File: src/rtl/operand_prep_sb.sv
// operand_prep_sb
//   Register-address operand stage with write scoreboard. Extracts rs1/rs2/rd
//   from the instruction according to its decoded type, registers them in a
//   single valid/ready pipeline stage, and stalls issue while a source
//   register has an in-flight write (or the destination counter is full).
//
//   Optional feature: define OPERAND_PREP_BYPASS_EN so that a write retiring
//   in the current cycle is subtracted from the counters before the hazard
//   check (saves one stall cycle on a retiring source).
//
// Ports
//   clk, reset           rising-edge clock, synchronous active-high reset
//   inst, type_PD        instruction word and decoded type (000 I .. 101 U)
//   in_valid, in_ready   input handshake
//   a1, a2, a3           registered rs1 / rs2 / rd addresses (0 when unused)
//   use1, use2, wr       a1/a2 are real operands, a3 will be written
//   out_valid, out_ready output handshake
//   wb_valid, wb_addr    writeback retiring one pending write

module operand_prep_sb #(
   parameter  int unsigned NREG   = 32,
   parameter  int unsigned PEND_W = 2,
   localparam int unsigned AW     = $clog2(NREG)
) (
   input  logic          clk,
   input  logic          reset,
   input  logic [31:0]   inst,
   input  logic [2:0]    type_PD,
   input  logic          in_valid,
   output logic          in_ready,
   output logic [AW-1:0] a1,
   output logic [AW-1:0] a2,
   output logic [AW-1:0] a3,
   output logic          use1,
   output logic          use2,
   output logic          wr,
   output logic          out_valid,
   input  logic          out_ready,
   input  logic          wb_valid,
   input  logic [AW-1:0] wb_addr
);

   typedef enum logic [2:0] {
      T_I    = 3'b000,
      T_S    = 3'b001,
      T_R    = 3'b010,
      T_B    = 3'b011,
      T_J    = 3'b100,
      T_U    = 3'b101,
      T_ILL6 = 3'b110,
      T_ILL7 = 3'b111
   } inst_type_e;

   localparam logic [PEND_W-1:0] CNT_MAX = '1;

   inst_type_e        itype;
   logic [AW-1:0]     f_rs1, f_rs2, f_rd;
   logic              d_use1, d_use2, d_wrd, d_wr;
   logic [AW-1:0]     d_a1, d_a2, d_a3;
   logic              hazard, accept;
   logic [PEND_W-1:0] cnt     [NREG];
   logic [PEND_W-1:0] eff     [NREG];
   logic [NREG-1:0]   ret_hit;
   logic [NREG-1:0]   inc_hit;
   logic              unused_inst_bits;

   assign itype = inst_type_e'(type_PD);
   assign f_rs1 = AW'(inst[19:15]);
   assign f_rs2 = AW'(inst[24:20]);
   assign f_rd  = AW'(inst[11:7]);
   assign unused_inst_bits = ^{inst[31:25], inst[14:12], inst[6:0]};

   // Field decode; unused addresses are forced to 0.
   always_comb begin
      d_use1 = 1'b0;
      d_use2 = 1'b0;
      d_wrd  = 1'b0;
      case (itype)
         T_I:      begin d_use1 = 1'b1; d_wrd = 1'b1; end
         T_S, T_B: begin d_use1 = 1'b1; d_use2 = 1'b1; end
         T_R:      begin d_use1 = 1'b1; d_use2 = 1'b1; d_wrd = 1'b1; end
         T_J, T_U: begin d_wrd = 1'b1; end
         default:  ;
      endcase
      d_a1 = d_use1 ? f_rs1 : '0;
      d_a2 = d_use2 ? f_rs2 : '0;
      d_a3 = d_wrd  ? f_rd  : '0;
      d_wr = d_wrd && (f_rd != '0);
   end

   // A retire only counts against a non-zero counter; x0 never tracks.
   always_comb begin
      for (int unsigned r = 0; r < NREG; r++) begin
         ret_hit[r] = wb_valid && (wb_addr == AW'(r)) && (r != 0) && (cnt[r] != '0);
         inc_hit[r] = accept && d_wr && (d_a3 == AW'(r));
         eff[r]     = cnt[r];
`ifdef OPERAND_PREP_BYPASS_EN
         if (ret_hit[r]) eff[r] = cnt[r] - PEND_W'(1);
`endif
      end
   end

   assign hazard = (d_use1 && (eff[d_a1] != '0)) ||
                   (d_use2 && (eff[d_a2] != '0)) ||
                   (d_wr   && (eff[d_a3] == CNT_MAX));

   assign in_ready = !reset && !hazard && (!out_valid || out_ready);
   assign accept   = in_valid && in_ready;

   always_ff @(posedge clk) begin
      if (reset) begin
         for (int unsigned r = 0; r < NREG; r++) cnt[r] <= '0;
      end else begin
         for (int unsigned r = 0; r < NREG; r++) begin
            if (inc_hit[r] && !ret_hit[r])
               cnt[r] <= cnt[r] + PEND_W'(1);
            else if (!inc_hit[r] && ret_hit[r])
               cnt[r] <= cnt[r] - PEND_W'(1);
         end
      end
   end

   always_ff @(posedge clk) begin
      if (reset) begin
         out_valid <= 1'b0;
         a1        <= '0;
         a2        <= '0;
         a3        <= '0;
         use1      <= 1'b0;
         use2      <= 1'b0;
         wr        <= 1'b0;
      end else if (accept) begin
         out_valid <= 1'b1;
         a1        <= d_a1;
         a2        <= d_a2;
         a3        <= d_a3;
         use1      <= d_use1;
         use2      <= d_use2;
         wr        <= d_wr;
      end else if (out_ready) begin
         out_valid <= 1'b0;
      end
   end

endmodule
File: config.mk
export PLATFORM = ihp-sg13g2
export DESIGN_NAME = operand_prep_sb
export DESIGN_NICKNAME = d
export VERILOG_FILES = /design/src/rtl/operand_prep_sb.sv
export SDC_FILE = /design/constraint.sdc
export NUM_CORES = 1
export LEC_CHECK = 0
export ABC_AREA = 1
export BUFFER_PORTS_ARGS = -buffer_cell sg13g2_buf_4
export CORE_ASPECT_RATIO = 2
export CORE_MARGIN = 20
export CORE_UTILIZATION = 25
export DETAILED_ROUTE_END_ITERATION = 16
export PLACE_DENSITY_LB_ADDON = 0.1
export SKIP_CTS_REPAIR_TIMING = 1
export SLEW_MARGIN = 40
export SYNTH_ARGS = -nofsm -noshare
export SYNTH_HDL_FRONTEND = slang
export SYNTH_SLANG_ARGS = --single-unit
File: constraint.sdc
create_clock -name clk -period 3 [get_ports clk]
set_input_delay 0.15 -clock clk [delete_from_list [all_inputs] [get_ports clk]]
set_output_delay 0.15 -clock clk [all_outputs]
set_load 0.02 [all_outputs]
==> run metrics, run 1 <==
initial antenna violation count=0; drt drc=0; row cnt=85; NumNets Final=between 1000 and 1500; vias in the first global route=7723; most frequent cells in the layout=317 x nand2_1, 164 x nor2_1, 159 x nand3_1, 137 x inv_1; routed length per placed instance=roughly 31 um; Max Buffers Root-to-Sink=2; Synth area leaders=dfrbpq_1 30%, nand2_1 17%, nand3_1 11%; Tmin final=approximately 2.6 ns; filler instances=3781; worst-margin pin slew=roughly 0.57 ns; total power draw=approximately 0.0037 W; Cells after Synth=1192; Hold Slack=0.113 ns; die footprint=~74000 sq um; CTS H-tree depth=4; Hold Path Stages=3; DR iter-0 viols=542; Worst R2R End=cnt[0][15]; PwrDens=between 200 and 250 nW/um^2; CTS tree=built; DPL Wire Length=35100 um; first-pass GRT wire length=roughly 61000 um; Seq/Total Area, Yosys=between 20% and 30%; Critical Path RT=~3.1 ns; Mapped Area=13300 sq um; Total Neg Setup Slack=0 ns; Setup Skew=roughly 0.012 ns; Reg2Reg Setup Slack=~0.38 ns; min-delay worst type=in -> reg; vias after detailed routing=around 8200; critical path class=reg -> reg; violated checks=max-fanout violations; max-cap check violation count=0; #FFs+latches synth=just over 80; worst skew pair latency=roughly 0.23 ns; DRT Pass-1 Iters=5; Crit Reg-Reg Startpoint=cnt[0][14]; Well Taps=0; unrepaired setup endpoints after global routing=no; # IOs=65; Diodes inserted=0; root buf cell=buf_16; GPL Wtd Cong=about 0.47; share of cells above drive strength 1=under 10%; fin. max-slew vios=0; Hold Vio Cnt, Final=0; Yosys cell types=27; P_leak=between 2000 and 2500 nW; Synth-to-Final Area Change=14.6%; drt total wl=between 40000 and 50000 um; mean post-synth cell area=approximately 11 sq um; commonest non-fill, non-tap cell in the layout=nand2_1; sequential standard cell area=around 4000 sq um; Worst setup SP type=flop; Critical Path End Type=flop; max-fanout violation count=1; Die Span X=between 200 and 250 um; final worst-path cycle share=roughly 87%; largest net degree at the start of global routing=17; vias per cell=about 6; die span in y=366 um; run status=finished with violations; Syn. warnings=1; min-delay src=inst[24]; core outline area=roughly 52000 sq um; CP Launch Point=cnt[0][14]; worst r2r path cells=16; Reg clk slew, reported paths=roughly 0.030 ns; Worst slew margin=roughly 77%; port buffer count=47; CP Max Fanout=8; GRT Total Usage=7.69%; Synth top area share=between 20% and 30%; Max VDD drop=~11 mV; CTS buffer count=17; dominant cell type by area after synthesis=dfrbpq_1; grt ovf=0; Max Clock Freq=382 MHz; CP arrival=2.72 ns; CTS Sinks=between 80 and 90; Hold Path End=a2[4]; starting density of the core=25.4%; Final ANT Viol Nets=0; Final Setup Violations=0; footprint of the multi-input gates=~8000 sq um
[where the power goes]
| part | internal (W) | switching, W |
|---|---|---|
| combinational | 0.000258 | 0.000440 |
| sequential | 0.00163 | 0.000115 |
| clock | 0.000832 | 0.000412 |
| total | 0.00272 | 0.000967 |
[logic make-up after synthesis]
kind of cell              Yosys count  share of synthesized area, %
AOI/OAI and AO/OA                  79                          5.40
xor gates and xnor gates           31                          3.39
buffers and inverters             179                          10.3
DFF                                81                          29.9
other                               1                        0.0547
and+or+nand+nor                   821                          51.0
[metrics by stage]
step           worst slack [ns]  utilization [%]  cells  instance area (sq um)
6_report                  0.381             29.1   1361                  15200
5_1_grt                   0.130             29.1   1361                  15200
4_1_cts                   0.347             29.1   1361                  15200
3_5_place_dp              0.292             27.5   1329                  14400
3_3_place_gp              0.297             27.5   1329                  14400
2_1_floorplan              1.26                -   1272                  13800
[metal layers]
| metal | part of all wire, % | wire length [um] | GRT usage [%] | vias to the layer above |
|---|---|---|---|---|
| Metal2 | 58 | 24500 | 22.2 | 3773 |
| Metal5 | 0.029 | 12 | 0 | - |
| Metal4 | 6.2 | 2610 | 0.446 | 4 |
| Metal1 | - | - | - | 4140 |
| Metal3 | 35 | 14900 | 9.66 | 245 |
[registers in the layout, indices dropped and copies added, names as in the netlist]
signal / flops
out_valid: 1
use1: 1
use2: 1
cnt: 62
a1: 5
a3: 5
wr: 1
a2: 5
[critical path, cell delays in order, from the launching register on]
cell and delay (ns):
dfrbpq_1 0.20, nor2_1 0.23, inv_1 0.15, o21ai_1 0.12, nand3_1 0.11, nand3_1 0.08, nand2_1 0.07, nand2_1 0.05
nand3_1 0.08, nor2b_1 0.18, nand4_1 0.30, nor2b_2 0.34, buf_1 0.20, nand3_1 0.18, nor2b_1 0.11, nor2_1 0.06
nand2_1 0.04
[synthesized netlist by cell type]
| master | count |
|---|---|
| nand2_1 | 317 |
| nor2_1 | 164 |
| nand3_1 | 159 |
| inv_1 | 122 |
| dfrbpq_1 | 81 |
| a21oi_1 | 65 |
| nand4_1 | 48 |
| nor2b_1 | 48 |
| nor3_1 | 31 |
| xor2_1 | 28 |
| buf_1 | 24 |
| nor2_2 | 17 |
| o21ai_1 | 14 |
| buf_8 | 13 |
| nand2_2 | 12 |
| nand2b_1 | 10 |
| buf_2 | 7 |
| buf_4 | 6 |
| nor4_1 | 6 |
| nand3b_1 | 5 |
| inv_2 | 4 |
| nor2b_2 | 3 |
| xnor2_1 | 3 |
| inv_4 | 2 |
| inv_8 | 1 |
| nor3_2 | 1 |
| tiehi | 1 |
[cell type report]
type                       instances  share of cell area [%]
multi-input combinational        931                    52.1
sequential                        81                    26.1
timing repair buffer             107                    7.46
clock buffer                      17                    5.07
inverter                         129                    4.82
tie                               81                    3.87
clock inverter                    15                   0.537
[how the worst max path moves through the flow]
stage	to	cells after the start	slack, ns
floorplan	cnt[1][25]	23	1.26
global placement	cnt[0][9]	19	0.30
detailed placement	cnt[0][15]	19	0.29
CTS	cnt[0][5]	16	0.35
global route	cnt[0][9]	16	0.13
finish	cnt[0][15]	16	0.38
No activity file was read; power rests on OpenSTA's default activity.
==> run 2, diff against run 1 <==
==> constraint.sdc (replaced) <==
create_clock -name clk -period 3.2 [get_ports clk]
set_input_delay 0.16 -clock clk [delete_from_list [all_inputs] [get_ports clk]]
set_output_delay 0.16 -clock clk [all_outputs]
set_load 0.02 [all_outputs]
==> run metrics, run 2 (synthesis results as in run 1) <==
CTS buffer count=17; run status=finished with violations; vias after detailed routing=8190; setup ws final=approximately 0.38 ns; starting density of the core=between 20% and 30%; GPL Wtd Cong=0.479; pre-CTS setup slack=0.266 ns; Setup Skew=0.0137 ns; NumNets Final=1394; root buf cell=buf_16; P_leak=approximately 2300 nW; Critical Path RT=approximately 3.3 ns; register with the highest flop count=cnt; Worst slew margin=between 70% and 80%; CTS tree=built; worst skew pair latency=between 0.2 and 0.25 ns; Max VDD drop=between 3 and 4 mV; commonest non-fill, non-tap cell in the layout=nand2_1; max-fanout violation count=1; Hold Vio Cnt, Final=0; fin. max-slew vios=0; CTS H-tree depth=4; row cnt=85; largest net degree at the start of global routing=17; vias in the first global route=~7500; Reg clk slew, reported paths=~0.030 ns; core outline area=roughly 52000 sq um; CP arrival=~2.9 ns; # IOs=65; Hold Slack=0.0999 ns; min-delay worst type=in -> reg; drt total wl=around 42000 um; Max Clock Freq=355 MHz; CTS Sinks=81; critical path class=reg -> reg; Die Span X=just over 200 um; GRT Total Usage=7.63%; die span in y=between 300 and 400 um; PwrDens=228 nW/um^2; DRT Pass-1 Iters=4; most frequent cells in the layout=317 x nand2_1, 164 x nor2_1, 159 x nand3_1, 137 x inv_1; max-cap check violation count=0; Final ANT Viol Nets=0; CP Max Fanout=8; die footprint=roughly 74000 sq um; drt drc=0; initial antenna violation count=0; port buffer count=47; routed length per placed instance=between 30 and 40 um; Diodes inserted=0; DR iter-0 viols=between 500 and 600; violated checks=max-fanout violations; DPL Wire Length=between 30000 and 40000 um; Well Taps=0; Final Setup Violations=0; Synth-to-Final Area Change=14.9%; final worst-path cycle share=roughly 88%; grt ovf=0; first-pass GRT wire length=around 60000 um; share of cells above drive strength 1=approximately 8.1%; max reg flops=slightly above 60; Critical Path End Type=flop; unrepaired setup endpoints after global routing=no; Max Buffers Root-to-Sink=2; Tmin final=approximately 2.8 ns; Worst setup SP type=flop; vias per cell=6.01; worst-margin pin slew=around 0.52 ns; Total Neg Setup Slack=0 ns
==> run 2: final timing paths <==
kind / start / endpoint / slack, ns / depth (start not counted)
worst max-delay path: cnt[1][2] / cnt[1][1] / 0.38 / 17
worst min-delay path: reset / a2[1] / 0.1 / 2
worst min register to register: a1[2] / a1[2] / 0.29 / 2
worst max register to register: cnt[1][2] / cnt[1][1] / 0.38 / 17
==> run 2: metrics by stage <==
stage / util, % / area [sq um] / total power (W) / cells
global route: 29.2 / 15200 / 0.00364 / 1362
detailed placement: 27.5 / 14400 / 0.00231 / 1330
floorplan: - / 13800 / 0.00204 / 1272
global placement: 27.5 / 14400 / 0.00231 / 1329
CTS: 29.2 / 15200 / 0.00351 / 1362
finish: 29.2 / 15200 / 0.00348 / 1362
==> run 2: layout make-up <==
cell class,count,area (sq um)
fillers,3785,37000
multi-input cells,931,7930
repair buffers,108,1180
inverters,129,733
tie cells,81,588
clock buffers,17,771
clock inverters,15,81.6
flip-flops and latches,81,3970
==> run 2: critical path, stage by stage (launching register included) <==
cell and delay [ns]:
dfrbpq_1 0.21, nor2_1 0.32, nand2_1 0.12, nand3_1 0.06, nand3_1 0.08, nand3_1 0.05, nand2_1 0.09, nand2_1 0.06
nand3_1 0.09, nor2b_1 0.19, nand4_1 0.32, nor2b_2 0.37, buf_8 0.16, buf_1 0.18, nand3_1 0.19, nor2b_1 0.10
nor2_1 0.06, nand2_1 0.04
==> run 2: per-layer routing <==
| metal | wire (um) | global-route usage [%] | vias to the layer above |
|---|---|---|---|
| Metal1 | - | - | 4141 |
| Metal2 | 25500 | 22.9 | 3792 |
| Metal3 | 14400 | 9.10 | 253 |
| Metal5 | 30 | 0 | - |
| Metal4 | 2230 | 0.196 | 4 |
==> run 2: report_power, final <==
group | internal [W] | switching (W) | total, W
logic | 0.000243 | 0.000419 | 0.000662
clock network | 0.000780 | 0.000388 | 0.00117
registers | 0.00153 | 0.000116 | 0.00164
total | 0.00255 | 0.000923 | 0.00348
==> run 3, diff against run 2 <==
--- a/config.mk
+++ b/config.mk
@@ -10,6 +10,7 @@
 export CORE_ASPECT_RATIO = 2
 export CORE_MARGIN = 20
 export CORE_UTILIZATION = 25
+export CTS_BUF_LIST = sg13g2_buf_8
 export DETAILED_ROUTE_END_ITERATION = 16
 export PLACE_DENSITY_LB_ADDON = 0.1
 export SKIP_CTS_REPAIR_TIMING = 1
==> constraint.sdc (replaced) <==
create_clock -name clk -period 2.5 [get_ports clk]
set_input_delay 0.125 -clock clk [delete_from_list [all_inputs] [get_ports clk]]
set_output_delay 0.125 -clock clk [all_outputs]
set_load 0.02 [all_outputs]
==> run metrics, run 3 (synthesis results as in run 1) <==
Reg clk slew, reported paths=0.03 ns; run status=finished with violations; GPL Wtd Cong=between 0.5 and 0.6; CP arrival=roughly 2.4 ns; worst-path cell chain=inv_1, nand2_1, nor2_1, nor2_1, nand2_1, nand3_1, nand3_1, nand2_1, nand2_1, nand3_1, nor2b_1, nand4_1, nor2b_2, buf_1, buf_8, nand3_1, nor2b_1, nor2_1, nand2_1; Final Util=a little under 30%; # IOs=65; filler instances=roughly 3800; min-delay worst type=in -> reg; footprint of the multi-input gates=approximately 8000 sq um; Hold Slack=about 0.062 ns; Final Setup Violations=0; row cnt=85; NumNets Final=around 1400; grt peak-use layer=Metal2; DR iter-0 viols=roughly 560; P_leak=roughly 2300 nW; CTS buffer count=17; Max Buffers Root-to-Sink=2; vias after detailed routing=roughly 8300; Slowest-stage cell, CP=nand4_1; max-cap check violation count=0; fin. max-slew vios=0; port buffer count=47; die span in y=around 370 um; largest net degree at the start of global routing=17; total power draw=between 0.003 and 0.004 W; Diodes inserted=0; first-pass GRT wire length=62500 um; Critical Path RT=~2.6 ns; core outline area=52300 sq um; pre-CTS setup slack=-0.0350 ns; Metal2 GRT Util=between 20% and 30%; worst skew pair latency=~0.25 ns; CTS tree=built; starting density of the core=25.4%; CTS Sinks=~80; vias per cell=5.84; share of cells above drive strength 1=a little under a tenth; drt drc=0; unrepaired setup endpoints after global routing=no; sequential standard cell area=slightly below 4000 sq um; Final ANT Viol Nets=0; GR Layer Usage Metal3=9.49%; drt total wl=between 40000 and 50000 um; initial antenna violation count=0; max-fanout violation count=1; setup ws final=between 0.15 and 0.2 ns; Setup Skew=a little under 0.008 ns; CTS H-tree depth=4; cell mode on critical path=nand2_1; Critical Path End Type=flop; crit-path max cell delay=~0.23 ns; Worst setup SP type=flop; critical path class=reg -> reg; root buf cell=buf_8; GRT Total Usage=under 10%; Max Clock Freq=about 430 MHz; vias in the first global route=around 7800; GR Util Metal4=less than 1%; top cell family by delay on the critical path=simple AND/OR/NAND/NOR gates; register with the highest flop count=cnt; routed length per placed instance=just over 30 um; worst-margin pin slew=about 0.57 ns; DPL Wire Length=around 37000 um; max reg flops=just over 60; CP Max Fanout=8; Max VDD drop=between 8 and 9 mV; Hold Vio Cnt, Final=0; violated checks=max-fanout violations; Tmin final=2.30 ns; Well Taps=0; grt ovf=0; Worst slew margin=between 70% and 80%; Synth-to-Final Area Change=15.9%; PwrDens=between 200 and 300 nW/um^2; commonest non-fill, non-tap cell in the layout=nand2_1; Die Span X=approximately 200 um; Buf/Inv on CP=3; final worst-path cycle share=between 90% and 100%; DRT Pass-1 Iters=5; die footprint=~74000 sq um; most frequent cells in the layout=317 x nand2_1, 161 x nor2_1, 159 x nand3_1, 137 x inv_1, 92 x buf_1
[run 3: per-layer routing]
metal   wire length (um)  share of wire (%)  vias to the layer above
Metal5                 3             0.0069                        -
Metal2             26200                 60                     3759
Metal1                 -                  -                     4258
Metal4              2710                6.2                        2
Metal3             14600                 34                      238
[run 3: stage by stage]
| stage | TNS, ns | std cells | area [sq um] |
|---|---|---|---|
| 4_1_cts | 0 | 1413 | 15300 |
| 5_1_grt | 0 | 1415 | 15400 |
| 3_3_place_gp | -0.196 | 1381 | 14800 |
| 6_report | 0 | 1415 | 15400 |
| 2_1_floorplan | 0 | 1272 | 13800 |
| 3_5_place_dp | -0.229 | 1381 | 14800 |
[run 3: power by group]
part           switching, W  internal (W)  total (W)
registers         0.0000905       0.00195    0.00204
logic              0.000630      0.000353   0.000983
clock network      0.000415      0.000514   0.000931
total               0.00114       0.00282    0.00396
[run 3: worst paths after layout]
path | from | end | slack (ns) | cells past startpoint
worst max-delay path | cnt[0][31] | cnt[0][23] | 0.20 | 19
worst min-delay path | inst[24] | a2[4] | 0.06 | 3
worst max register to register | cnt[0][31] | cnt[0][23] | 0.20 | 19
worst min register to register | a3[3] | a3[3] | 0.29 | 2
[run 3: final cells by class]
type | count | area share (%)
multi-input cells | 931 | 51.7
repair buffers | 161 | 10.8
flip-flops and latches | 81 | 25.8
clock buffers | 17 | 2.61
inverters | 129 | 4.77
clock inverters | 15 | 0.531
tie cells | 81 | 3.82
[run 3: worst reg2reg max path: stages (launching register included)]
cell and delay, ns:
dfrbpq_1 0.20, inv_1 0.11, nand2_1 0.20, nor2_1 0.09, nor2_1 0.05, nand2_1 0.04
nand3_1 0.09, nand3_1 0.06, nand2_1 0.05, nand2_1 0.05, nand3_1 0.08, nor2b_1 0.17
nand4_1 0.23, nor2b_2 0.13, buf_1 0.16, buf_8 0.11, nand3_1 0.17, nor2b_1 0.11
nor2_1 0.06, nand2_1 0.04
